## src/rtl/codeword_arbiter_if.sv

```systemverilog
// Byte-lane AXI-stream bundle; LANES parallel byte channels with per-lane handshake.
// The arbiter takes the slave view on its request side and the master view downstream.
interface codeword_arbiter_if #(
  parameter int unsigned LANES = 1
) ();
  logic [8*LANES-1:0] tdata;
  logic [LANES-1:0]   tvalid;
  logic [LANES-1:0]   tlast;
  logic [LANES-1:0]   tready;

  modport master (output tdata, output tvalid, output tlast, input  tready);
  modport slave  (input  tdata, input  tvalid, input  tlast, output tready);
endinterface

```

## src/rtl/codeword_arbiter.sv

```systemverilog
// Round-robin arbiter sharing one codeword decoder between NUM_CH byte streams.
// Optional stall abort is compiled in when ARB_TIMEOUT_EN is defined.
module codeword_arbiter #(
  parameter int unsigned NUM_CH       = 4,
  parameter int unsigned CODEWORD_LEN = 255,
  parameter int unsigned TIMEOUT_CYC  = 1024
) (
  input  logic                core_clk,
  input  logic                rst_n,
  codeword_arbiter_if.slave   s_axis,
  codeword_arbiter_if.master  m_axis,
  output logic [2:0]          grant_ch,
  output logic                busy,
  output logic                len_err,
  output logic                timeout
);

  localparam int unsigned       CW       = $clog2(CODEWORD_LEN + 1);
  localparam logic [CW-1:0]     LAST_CNT = CW'(CODEWORD_LEN - 1);
  localparam logic [2:0]        LAST_CH  = 3'(NUM_CH - 1);

  typedef enum logic {IDLE, BUSY} state_t;

  state_t        state_q, state_d;
  logic [2:0]    grant_q, grant_d;
  logic [2:0]    ptr_q, ptr_d;
  logic [CW-1:0] cnt_q, cnt_d;
  logic [7:0]    mdata_q, mdata_d;
  logic          mvalid_q, mvalid_d;
  logic          mlast_q, mlast_d;
  logic          len_err_q, len_err_d;

  logic [NUM_CH-1:0] tready;
  logic [7:0]        sel_data;
  logic              sel_valid, sel_last;
  logic              rdy, accept, cnt_full, eff_last;
  logic              hit;
  logic [2:0]        hit_ch, next_ptr;

`ifdef ARB_TIMEOUT_EN
  localparam int unsigned   SW        = $clog2(TIMEOUT_CYC + 1);
  localparam logic [SW-1:0] STALL_MAX = SW'(TIMEOUT_CYC - 1);
  logic [SW-1:0] stall_q, stall_d;
  logic          timeout_q, timeout_d;
`endif

  // Granted channel's lane.
  always_comb begin
    sel_data  = '0;
    sel_valid = 1'b0;
    sel_last  = 1'b0;
    for (int unsigned i = 0; i < NUM_CH; i++) begin
      if (grant_q == 3'(i)) begin
        sel_data  = s_axis.tdata[8*i +: 8];
        sel_valid = s_axis.tvalid[i];
        sel_last  = s_axis.tlast[i];
      end
    end
  end

  // First requester at or after ptr, wrapping modulo NUM_CH.
  always_comb begin
    int unsigned idx;
    idx    = 0;
    hit    = 1'b0;
    hit_ch = ptr_q;
    for (int unsigned k = 0; k < NUM_CH; k++) begin
      idx = 32'(ptr_q) + k;
      if (idx >= NUM_CH) idx = idx - NUM_CH;
      if (!hit && s_axis.tvalid[idx]) begin
        hit    = 1'b1;
        hit_ch = 3'(idx);
      end
    end
  end

  always_comb begin
    rdy = (state_q == BUSY) && (!mvalid_q || m_axis.tready[0]);
    for (int unsigned i = 0; i < NUM_CH; i++) begin
      tready[i] = rdy && (grant_q == 3'(i));
    end
  end

  assign accept   = rdy && sel_valid;
  assign cnt_full = (cnt_q == LAST_CNT);
  assign eff_last = sel_last || cnt_full;
  assign next_ptr = (grant_q == LAST_CH) ? 3'd0 : grant_q + 3'd1;

  always_comb begin
    state_d   = state_q;
    grant_d   = grant_q;
    ptr_d     = ptr_q;
    cnt_d     = cnt_q;
    mdata_d   = mdata_q;
    mvalid_d  = mvalid_q;
    mlast_d   = mlast_q;
    len_err_d = 1'b0;
`ifdef ARB_TIMEOUT_EN
    stall_d   = stall_q;
    timeout_d = 1'b0;
`endif

    if (accept) begin
      mdata_d   = sel_data;
      mvalid_d  = 1'b1;
      mlast_d   = eff_last;
      cnt_d     = cnt_q + CW'(1);
      // Error when tlast disagrees with the length count in either direction.
      len_err_d = eff_last && (sel_last != cnt_full);
    end else if (m_axis.tready[0]) begin
      mvalid_d = 1'b0;
    end

    case (state_q)
      IDLE: begin
`ifdef ARB_TIMEOUT_EN
        stall_d = '0;
`endif
        if (hit) begin
          grant_d = hit_ch;
          cnt_d   = '0;
          state_d = BUSY;
        end
      end
      BUSY: begin
        if (accept && eff_last) begin
          state_d = IDLE;
          ptr_d   = next_ptr;
        end
`ifdef ARB_TIMEOUT_EN
        if (sel_valid) begin
          stall_d = '0;
        end else if (stall_q == STALL_MAX) begin
          stall_d   = '0;
          timeout_d = 1'b1;
          state_d   = IDLE;
          ptr_d     = next_ptr;
        end else begin
          stall_d = stall_q + SW'(1);
        end
`endif
      end
      default: state_d = IDLE;
    endcase
  end

  always_ff @(posedge core_clk or negedge rst_n) begin
    if (!rst_n) begin
      state_q   <= IDLE;
      grant_q   <= '0;
      ptr_q     <= '0;
      cnt_q     <= '0;
      mdata_q   <= '0;
      mvalid_q  <= 1'b0;
      mlast_q   <= 1'b0;
      len_err_q <= 1'b0;
    end else begin
      state_q   <= state_d;
      grant_q   <= grant_d;
      ptr_q     <= ptr_d;
      cnt_q     <= cnt_d;
      mdata_q   <= mdata_d;
      mvalid_q  <= mvalid_d;
      mlast_q   <= mlast_d;
      len_err_q <= len_err_d;
    end
  end

`ifdef ARB_TIMEOUT_EN
  always_ff @(posedge core_clk or negedge rst_n) begin
    if (!rst_n) begin
      stall_q   <= '0;
      timeout_q <= 1'b0;
    end else begin
      stall_q   <= stall_d;
      timeout_q <= timeout_d;
    end
  end

  assign timeout = timeout_q;
`else
  assign timeout = 1'b0;
`endif

  assign s_axis.tready    = tready;
  assign m_axis.tdata     = mdata_q;
  assign m_axis.tvalid[0] = mvalid_q;
  assign m_axis.tlast[0]  = mlast_q;
  assign grant_ch         = grant_q;
  assign busy             = (state_q == BUSY);
  assign len_err          = len_err_q;

endmodule

```

## src/flat_wrapper.sv

```systemverilog
// flat-port wrapper written by rule: the top's interface ports become plain ports
module codeword_arbiter_flat 
#(
  parameter int unsigned NUM_CH       = 4,
  parameter int unsigned CODEWORD_LEN = 255,
  parameter int unsigned TIMEOUT_CYC  = 1024
)
  (core_clk, rst_n, grant_ch, busy, len_err, timeout, s_axis_tdata, s_axis_tvalid, s_axis_tlast, s_axis_tready, m_axis_tdata, m_axis_tvalid, m_axis_tlast, m_axis_tready);
  codeword_arbiter_if #(.LANES((4))) s_axis_i ();
  codeword_arbiter_if #(.LANES(1)) m_axis_i ();
  input  logic core_clk;
  input  logic rst_n;
  output logic [2:0] grant_ch;
  output logic busy;
  output logic len_err;
  output logic timeout;
  input wire logic [$bits(s_axis_i.tdata)-1:0] s_axis_tdata;
  input wire logic [$bits(s_axis_i.tvalid)-1:0] s_axis_tvalid;
  input wire logic [$bits(s_axis_i.tlast)-1:0] s_axis_tlast;
  output wire logic [$bits(s_axis_i.tready)-1:0] s_axis_tready;
  output wire logic [$bits(m_axis_i.tdata)-1:0] m_axis_tdata;
  output wire logic [$bits(m_axis_i.tvalid)-1:0] m_axis_tvalid;
  output wire logic [$bits(m_axis_i.tlast)-1:0] m_axis_tlast;
  input wire logic [$bits(m_axis_i.tready)-1:0] m_axis_tready;
  assign s_axis_i.tdata = s_axis_tdata;
  assign s_axis_i.tvalid = s_axis_tvalid;
  assign s_axis_i.tlast = s_axis_tlast;
  assign s_axis_tready = s_axis_i.tready;
  assign m_axis_tdata = m_axis_i.tdata;
  assign m_axis_tvalid = m_axis_i.tvalid;
  assign m_axis_tlast = m_axis_i.tlast;
  assign m_axis_i.tready = m_axis_tready;
  codeword_arbiter #(.NUM_CH(NUM_CH), .CODEWORD_LEN(CODEWORD_LEN), .TIMEOUT_CYC(TIMEOUT_CYC)) u_core (.core_clk(core_clk), .rst_n(rst_n), .s_axis(s_axis_i), .m_axis(m_axis_i), .grant_ch(grant_ch), .busy(busy), .len_err(len_err), .timeout(timeout));
endmodule
```

## config.mk

```make
export PLATFORM = ihp-sg13g2
export DESIGN_NAME = codeword_arbiter_flat
export DESIGN_NICKNAME = d
export VERILOG_FILES = /design/src/rtl/codeword_arbiter_if.sv /design/src/rtl/codeword_arbiter.sv /design/src/flat_wrapper.sv
export SDC_FILE = /design/constraint.sdc
export NUM_CORES = 1
export LEC_CHECK = 0
export ABC_CLOCK_PERIOD_IN_PS = 1300
export BUFFER_PORTS_ARGS = -buffer_cell sg13g2_buf_2
export CAP_MARGIN = 10
export CORE_MARGIN = 25
export CORE_UTILIZATION = 40
export DETAILED_ROUTE_END_ITERATION = 10
export GPL_ROUTABILITY_DRIVEN = 1
export GPL_TIMING_DRIVEN = 0
export PLACE_DENSITY = 0.66
export SLEW_MARGIN = 40
export SYNTH_ARGS = -nofsm -noshare
export SYNTH_HDL_FRONTEND = slang
export SYNTH_SLANG_ARGS = --single-unit
```

## constraint.sdc

```tcl
create_clock -name core_clk -period 1.3 [get_ports core_clk]
set_clock_uncertainty 0.15 [all_clocks]
set_input_delay 0.325 -clock core_clk [delete_from_list [all_inputs] [get_ports core_clk]]
set_output_delay 0.325 -clock core_clk [all_outputs]
set_load 0.01 [all_outputs]
```

==> results of run 1 <==
==> sequential cells by signal, summed over array words and instances, names as in the netlist <==
name,cells
u_core.cnt_q,8
u_core.m_axis.tdata,8
u_core.grant_ch,3
u_core.ptr_q,3
u_core.busy,1
u_core.len_err,1
u_core.m_axis.tlast,1
u_core.m_axis.tvalid,1
==> final timing paths <==
path / start / to / slack (ns) / cells after the start
worst min register to register: u_core.ptr_q[2]$_DFFE_PN0P_ / u_core.ptr_q[2]$_DFFE_PN0P_ / 0.13 / 1
worst min-delay path: u_core.ptr_q[2]$_DFFE_PN0P_ / u_core.ptr_q[2]$_DFFE_PN0P_ / 0.13 / 1
min in group asynchronous: rst_n / u_core.m_axis.tdata[0]$_DFFE_PN0P_ / 0.33 / 2
worst max-delay path: u_core.busy$_DFF_PN0_ / s_axis_tready[3] / 0.005 / 4
max in group asynchronous: rst_n / u_core.cnt_q[0]$_DFF_PN0_ / 0.33 / 3
worst max register to register: u_core.cnt_q[5]$_DFF_PN0_ / u_core.ptr_q[1]$_DFFE_PN0P_ / 0.02 / 5
==> Yosys cell counts, drive strengths merged <==
| master | instances |
|---|---|
| nor2b | 3 |
| dfrbpq | 26 |
| o21ai | 15 |
| xor2 | 1 |
| mux2 | 4 |
| xnor2 | 7 |
| inv | 12 |
| mux4 | 9 |
| a21o | 3 |
| nand3 | 2 |
| nor4 | 3 |
| nand2b | 3 |
| and2 | 1 |
| or2 | 2 |
| nand2 | 25 |
| a21oi | 6 |
| tielo | 1 |
| nor2 | 14 |
| nand4 | 1 |
| a22oi | 4 |
| buf | 9 |
| nor3 | 12 |
==> final cells by class <==
type	count	area [um^2]	area share
Buffer	7	119.8	0.03064
Clock buffer	5	72.58	0.01857
Clock inverter	2	10.89	0.002786
Inverter	12	78.02	0.01996
Multi-Input combinational cell	115	1413	0.3617
Sequential cell	26	1281	0.3278
Tie cell	1	7.258	0.001857
Timing Repair Buffer	90	925.3	0.2368
==> power by group through the flow <==
| stage | Sequential (mW) | Clock (mW) | Combinational (mW) |
|---|---|---|---|
| after floorplan | 1.60 | 0 | 0.933 |
| after global placement | 1.57 | 0 | 1.39 |
| after detailed placement | 1.58 | 0 | 1.46 |
| after CTS | 1.58 | 0.334 | 1.91 |
| after global routing | 1.61 | 0.365 | 2.08 |
| final | 1.59 | 0.321 | 1.92 |
==> kinds of logic after synthesis <==
kind of cell | Yosys count | synth area share
AND/OR/NAND/NOR | 66 | 0.2004
AO/OA/AOI/OAI | 28 | 0.09853
flip-flops | 26 | 0.4523
buffers and inverters | 21 | 0.05735
multiplexers | 13 | 0.1476
XOR/XNOR | 8 | 0.04124
other | 1 | 0.002577
==> metal layers <==
metal	GRT usage	share of wire	routed length, um	vias up
Metal5	0	0.00043	3	-
Metal4	0	0.017	118	2
Metal3	0.07993	0.41	2872	26
Metal2	0.1416	0.57	4048	636
Metal1	-	-	-	783
==> stage by stage <==
step                  util  setup TNS [ns]  hold slack [ns]  worst slack, ns
floorplan                -               0           0.1069          0.07231
global placement    0.5111          -1.968           0.1174          -0.1171
detailed placement  0.5233          -6.724           0.1233          -0.4322
CTS                 0.5866        -0.09117           0.1378         -0.01993
global route        0.5929         -0.5737           0.1417         -0.06435
finish              0.5929               0           0.1323         0.005321
==> timing repair <==
item / CTS / global route
endpoints found under the setup margin: 26 / 24
gates cloned: 0 / 0
setup buffers: 12 / 6
pin swaps: 4 / 6
gates resized for setup: 37 / 6
==> impl_metrics.yaml, run 1 <==
yosys:
  yosysTopAreaCellShare: 0.4523
  yosysSeqAreaShare: 0.4523
  yosysWarningCount: 1
  ys_types: 28
  netlist_area_mm2: 0.002816
  syn_nets: 206
  syn_avg_cell_area_um2: 17.28
  synth_area_leaders: "dfrbpq_1 45%, mux4_1 12%, nand2_1 6.4%, o21ai_1 4.8%, nor2_1 3.6%"
  ys_seq_elements: 26
  synth_area_leader_cell: "dfrbpq_1"
  syn_inst: 163
critical_path:
  critPathTopFamily: "simple AND/OR/NAND/NOR gates"
  worst-path-buf-inv: 1
  crit_required_ns: 0.82
  critPathKind: "reg -> out"
  start_kind: "flip-flop"
  slowest_delay_ns: 0.19
  arrival_ns: 0.82
  crit_path_max_fanout: 4
  critPathSlowestCell: "dfrbpq_2"
  cp-end-kind: "output pin"
  cp_cell_sequence: "nor2b_2 > nand2_2 > nor3_2 > buf_2"
timing:
  min_period_ns: 1.295
  relSlewSlack: 0.9057
  maxSlewViolCount: 0
  rsz0062_at_grt: "yes"
  clock.fmax_mhz: 772.4
  finalHoldViolations: 0
  drv_fanout: 0
  finalCritPeriodShare: 0.9959
  tightest_slew_ns: 0.2363
  setup_viol: 0
place:
  portBuffers: 61
  gp_congestion: 0.5485
  dpl-instance-area_mm2: 0.003449
  dpl.hpwl_mm: 5.598
  place_inst: 235
cts:
  insertion_delay_ns: 0.20
  cts_tree: "built"
  htree_levels: 2
  clk_pin_slew_ns: 0.05
  holdBufCountCts: 0
  cts_made_buffers: 5
  root_buffer: "buf_4"
  clock-sinks: 26
  cts_buffer_depth: 2
pwr:
  leakagePower_nw: 192.8
  p_seq_frac: 0.414
  clkPwrFrac: 0.084
  p_sw_mw: 1.111
  power_density_mw_per_mm2: 980.6
  p_comb_frac: 0.502
  max-vdd-ir-drop_v: 0.008691
  power.total_mw: 3.832
  p_int_mw: 2.721
  swShare: 0.2898
global_routing:
  grt_max_degree: 9
  grt_pass1_vias: 1475
  grt_usage: 0.05358
  antenna_found_initial: 0
  grt_overflow: 0
  grt_pass1_wl_mm: 10.40
layout:
  diodes: 0
  layout_common_cells: "65 x buf_2, 23 x nand2_1, 22 x buf_1, 22 x dfrbpq_1, 15 x o21ai_1"
  drive_gt1_frac: 0.3721
  fin_cells: 258
  final_common_cell: "buf_2"
  fillers: 365
  nets: 301
  fin_area_mm2: 0.003908
  area_growth_pct: 38.79
floorplanning:
  io_pins: 63
  num_rows: 21
  core_area_mm2: 0.006592
  start_util: 0.4272
  die_w_um: 133.9
  die-area_mm2: 0.01793
  taps: 0
  die_y_um: 133.9
detailed_routing:
  final_antenna_net_count: 0
  drt-total-wl_mm: 7.043
  wl_per_cell_um: 27.30
  remaining_drc_errors: 0
  dr.pass1.iters: 4
  vias: 1447
  vias_per_cell: 5.609
  drt_iter0_drc: 69
run:
  drv_cap: 0
worst_hold_path:
  hp-class: "reg -> reg"
status:
  outcome: "finished clean"
Power figures use the tool's default switching activity.
==> run 2, diff against run 1 <==
- CORE_UTILIZATION: 40 -> 51
- PLACE_DENSITY: 0.66 -> 0.82
==> impl_metrics.yaml, run 2 (synthesized netlist as in run 1, its figures left out) <==
status:
  outcome: "finished, violations left"
  violations: "negative setup slack"
worst_hold_path:
  hold_path_depth: 1
  whs_endpoint: "u_core.ptr_q[2]$_DFFE_PN0P_"
  min_from: "u_core.ptr_q[2]$_DFFE_PN0P_"
  hp-class: "reg -> reg"
pwr:
  power_density_mw_per_mm2: 985.8
  power.total_mw: 3.842
  max-vdd-ir-drop_v: 0.008237
  leakagePower_nw: 119.4
timing:
  clock.fmax_mhz: 741.8
  rsz0062_at_grt: "yes"
  drv_fanout: 0
  finalHoldViolations: 0
  setup_viol: 7
  min_period_ns: 1.348
  tightest_slew_ns: 0.2607
  tns_ns: -0.1451
  finalCritPeriodShare: 1.037
  holdWs_ns: 0.1344
  layout_setup_ws_ns: -0.04814
  maxSlewViolCount: 0
  relSlewSlack: 0.8960
cts:
  insertion_delay_ns: 0.20
  holdBufCountCts: 0
  root_buffer: "buf_4"
  cts_tree: "built"
  cts_made_buffers: 5
  clock-sinks: 26
  cts_buffer_depth: 2
  clk_pin_slew_ns: 0.05
  htree_levels: 2
floorplanning:
  taps: 0
  num_rows: 19
  die_w_um: 124.3
  die-area_mm2: 0.01545
  start_util: 0.5339
  io_pins: 63
  die_y_um: 124.3
  core_area_mm2: 0.005274
critical_path:
  critPathSlowestCell: "dfrbpq_1"
  reg2reg_from: "u_core.cnt_q[3]$_DFF_PN0_"
  start_kind: "flip-flop"
  arrival_ns: 1.28
  cp_cell_sequence: "nand4_1 > buf_2 > nor4_1 > inv_1 > a21oi_2 > mux2_1"
  crit_required_ns: 1.24
  slowest_delay_ns: 0.22
  r2r_slack_ns: -0.05
  crit_path_max_fanout: 4
  critPathKind: "reg -> reg"
  r2r-end: "u_core.ptr_q[1]$_DFFE_PN0P_"
  reg2regPathDepth: 6
  cp-end-kind: "flip-flop"
layout:
  final_common_cell: "buf_2"
  diodes: 0
  drive_gt1_frac: 0.3774
  final_core_util: 0.7389
  nets: 300
  area_growth_pct: 38.40
  layout_common_cells: "64 x buf_2, 24 x nand2_1, 22 x buf_1, 22 x dfrbpq_1, 15 x o21ai_1"
global_routing:
  grt_max_degree: 9
  grt_overflow: 0
  antenna_found_initial: 0
  grt_usage: 0.06873
  grt_pass1_vias: 1578
  grt_pass1_wl_mm: 11.58
detailed_routing:
  final_antenna_net_count: 0
  dr.pass1.iters: 4
  drt-total-wl_mm: 7.914
  wl_per_cell_um: 30.79
  vias: 1585
  vias_per_cell: 6.167
  drt_iter0_drc: 107
  remaining_drc_errors: 0
run:
  drv_cap: 0
place:
  portBuffers: 61
  dpl.hpwl_mm: 5.729
  gp_congestion: 0.5588
  dpl_worst_slack_ns: -0.4272
run 2: cell type report:
| type | count | area, um^2 |
|---|---|---|
| multi-input cells | 115 | 1432 |
| repair buffers | 89 | 923.5 |
| plain buffers | 7 | 99.79 |
| flip-flops and latches | 26 | 1281 |
| clock buffers | 5 | 72.58 |
| tie cells | 1 | 7.258 |
| inverters | 12 | 70.76 |
| fillers | 223 | 1377 |
| clock inverters | 2 | 10.89 |
run 2: how the worst max path moves through the flow:
| stage | start | to | cells after the start |
|---|---|---|---|
| 6_report | u_core.cnt_q[3]$_DFF_PN0_ | u_core.ptr_q[1]$_DFFE_PN0P_ | 6 |
| 5_1_grt | u_core.cnt_q[3]$_DFF_PN0_ | u_core.ptr_q[1]$_DFFE_PN0P_ | 6 |
| 4_1_cts | u_core.grant_ch[1]$_DFFE_PN0P_ | u_core.ptr_q[1]$_DFFE_PN0P_ | 8 |
| 3_5_place_dp | s_axis_tvalid[3] | u_core.cnt_q[0]$_DFF_PN0_ | 9 |
| 3_3_place_gp | s_axis_tvalid[3] | u_core.ptr_q[0]$_DFFE_PN0P_ | 6 |
| 2_1_floorplan | u_core.grant_ch[0]$_DFFE_PN0P_ | u_core.cnt_q[7]$_DFF_PN0_ | 7 |
run 2: layer usage:
metal   up-vias  global-route usage  wire length [um]
Metal2      744              0.1987              4519
Metal4        0           0.0005959               435
Metal5        -                   0                 0
Metal1      781                   -                 -
Metal3       60             0.08898              2958
run 2: where the power goes:
| group | switching, mW | internal (mW) |
|---|---|---|
| clock | 0.187 | 0.147 |
| sequential | 0.122 | 1.47 |
| combinational | 0.852 | 1.06 |
| total | 1.16 | 2.68 |
run 2: worst max-delay path: cells and delay by family (launching register included):
family	cells	cell delay (ns)
simple gates	2	0.29
buf+inv	2	0.21
mux	1	0.20
compound gates	1	0.16
flops	1	0.22
run 2: stage by stage:
step / instances / area, um^2
after floorplan: 163 / 2816
after global placement: 224 / 3369
after detailed placement: 235 / 3449
after CTS: 254 / 3832
after global routing: 257 / 3897
final: 257 / 3897
run 2: timing repair:
item | CTS | global route
setup buffers | 13 | 4
pin swaps | 4 | 8
endpoints found under the setup margin | 25 | 26
cloned | 0 | 0
resized for setup | 33 | 8
==> run 3, diff against run 2 <==
- PLACE_DENSITY: 0.82 -> 0.8
==> impl_metrics.yaml, run 3 (synthesized netlist as in run 1, its figures left out) <==
status:
  outcome: "finished, violations left"
  violations: "negative setup slack"
critical_path:
  cp_cell_sequence: "nand4_1 > nor4_2 > inv_2 > a21oi_2 > mux2_1"
  start_kind: "flip-flop"
  critPathTopFamily: "simple AND/OR/NAND/NOR gates"
  r2r_slack_ns: -0.08
  worst-path-buf-inv: 1
  crit_path_max_fanout: 5
  reg2reg_from: "u_core.cnt_q[2]$_DFF_PN0_"
  arrival_ns: 1.33
  reg2regPathDepth: 5
  cp-end-kind: "flip-flop"
  slowest_delay_ns: 0.23
  r2r-end: "u_core.ptr_q[1]$_DFFE_PN0P_"
  critPathKind: "reg -> reg"
  crit_required_ns: 1.24
  critPathSlowestCell: "nand4_1"
timing:
  drv_fanout: 0
  finalCritPeriodShare: 1.063
  rsz0062_at_grt: "yes"
  layout_setup_ws_ns: -0.08186
  setup_viol: 12
  clock.fmax_mhz: 723.7
  relSlewSlack: 0.8842
  maxSlewViolCount: 0
  min_period_ns: 1.382
  finalHoldViolations: 0
  tightest_slew_ns: 0.2905
pwr:
  p_comb_frac: 0.526
  p_int_mw: 2.825
  power_density_mw_per_mm2: 1010
  p_sw_mw: 1.276
  max-vdd-ir-drop_v: 0.01363
  leakagePower_nw: 114.4
  p_seq_frac: 0.394
  clkPwrFrac: 0.080
  swShare: 0.3112
layout:
  final_common_cell: "buf_2"
  diodes: 0
  area_growth_pct: 44.14
  nets: 307
  fin_cells: 264
  drive_gt1_frac: 0.4053
  layout_common_cells: "64 x buf_2, 28 x buf_1, 22 x dfrbpq_1"
  fin_area_mm2: 0.004059
cts:
  htree_levels: 2
  clk_pin_slew_ns: 0.06
  cts_tree: "built"
  holdBufCountCts: 0
  insertion_delay_ns: 0.21
  cts_buffer_depth: 2
  clock-sinks: 26
  cts_made_buffers: 5
  root_buffer: "buf_4"
global_routing:
  grt_max_degree: 9
  grt_usage: 0.07107
  grt_overflow: 0
  antenna_found_initial: 0
  grt_pass1_wl_mm: 11.80
  grt_pass1_vias: 1569
floorplanning:
  die-area_mm2: 0.01545
  die_w_um: 124.3
  core_area_mm2: 0.005274
  io_pins: 63
  start_util: 0.5339
  die_y_um: 124.3
  num_rows: 19
  taps: 0
run:
  drv_cap: 0
place:
  dpl-instance-area_mm2: 0.003456
  place_inst: 236
  dpl.hpwl_mm: 5.724
  portBuffers: 61
  gp_congestion: 0.5186
detailed_routing:
  wl_metal2_mm: 4.984
  final_antenna_net_count: 0
  vias: 1777
  wl_per_cell_um: 34.02
  drt-total-wl_mm: 8.982
  vias_per_cell: 6.731
  drt_iter0_drc: 184
  remaining_drc_errors: 0
  route.metal3.wl_mm: 3.126
  dr_wl_metal4_um: 872
  dr.pass1.iters: 4
worst_hold_path:
  whs_endpoint: "u_core.ptr_q[2]$_DFFE_PN0P_"
  hold_path_depth: 1
  min_from: "u_core.ptr_q[2]$_DFFE_PN0P_"
  hp-class: "reg -> reg"
run 3: worst max path at each step:
stage,slack (ns),end,from,cells past startpoint
after floorplan,0.07,u_core.cnt_q[7]$_DFF_PN0_,u_core.grant_ch[0]$_DFFE_PN0P_,7
after global placement,-0.13,u_core.ptr_q[0]$_DFFE_PN0P_,s_axis_tvalid[3],6
after detailed placement,-0.41,u_core.cnt_q[0]$_DFF_PN0_,s_axis_tvalid[3],9
after CTS,-0.03,u_core.cnt_q[0]$_DFF_PN0_,u_core.grant_ch[0]$_DFFE_PN0P_,9
after global routing,-0.17,u_core.ptr_q[1]$_DFFE_PN0P_,u_core.cnt_q[2]$_DFF_PN0_,5
final,-0.08,u_core.ptr_q[1]$_DFFE_PN0P_,u_core.cnt_q[2]$_DFF_PN0_,5
run 3: power by group through the flow:
stage | logic (mW) | registers, mW | clock network, mW
floorplan | 0.933 | 1.60 | 0
global placement | 1.37 | 1.57 | 0
detailed placement | 1.45 | 1.58 | 0
CTS | 1.95 | 1.57 | 0.314
global route | 2.31 | 1.63 | 0.360
finish | 2.16 | 1.62 | 0.327
run 3: area by class of cell:
| cell class | count | area [um^2] |
|---|---|---|
| Buffer | 7 | 166.9 |
| Tie cell | 1 | 7.258 |
| Inverter | 12 | 79.83 |
| Clock buffer | 5 | 72.58 |
| Clock inverter | 2 | 10.89 |
| Sequential cell | 26 | 1281 |
| Multi-Input combinational cell | 115 | 1464 |
| Timing Repair Buffer | 96 | 976.1 |
| Fill cell | 194 | 1216 |
run 3: metal layers:
metal,vias to the layer above,track usage,share of wire
Metal5,-,0,0
Metal2,867,0.2136,0.55
Metal3,109,0.08600,0.35
Metal1,801,-,-
Metal4,0,0.0002980,0.097
run 3: worst reg2reg max path, stage by stage, from the launching register on:
cell      delay, ns
dfrbpq_1       0.22
nand4_1        0.23
nor4_2         0.22
inv_2          0.10
a21oi_2        0.16
mux2_1         0.21
run 3: metrics by stage:
| step | setup TNS, ns | utilization | power (mW) | setup slack (ns) | hold slack [ns] |
|---|---|---|---|---|---|
| 4_1_cts | -0.1924 | 0.7458 | 3.835 | -0.02581 | 0.1299 |
| 3_5_place_dp | -6.132 | 0.6553 | 3.031 | -0.4073 | 0.1177 |
| 2_1_floorplan | 0 | - | 2.534 | 0.07231 | 0.1069 |
| 3_3_place_gp | -1.772 | 0.6388 | 2.938 | -0.1283 | 0.1156 |
| 5_1_grt | -1.704 | 0.7695 | 4.299 | -0.1701 | 0.1445 |
| 6_report | -0.5106 | 0.7695 | 4.101 | -0.08186 | 0.1299 |
run 3: timing repair:
item	in CTS	in global routing
gates resized for setup	38	21
setup endpoints to repair	25	25
pin swaps	4	13
setup buffers	15	9
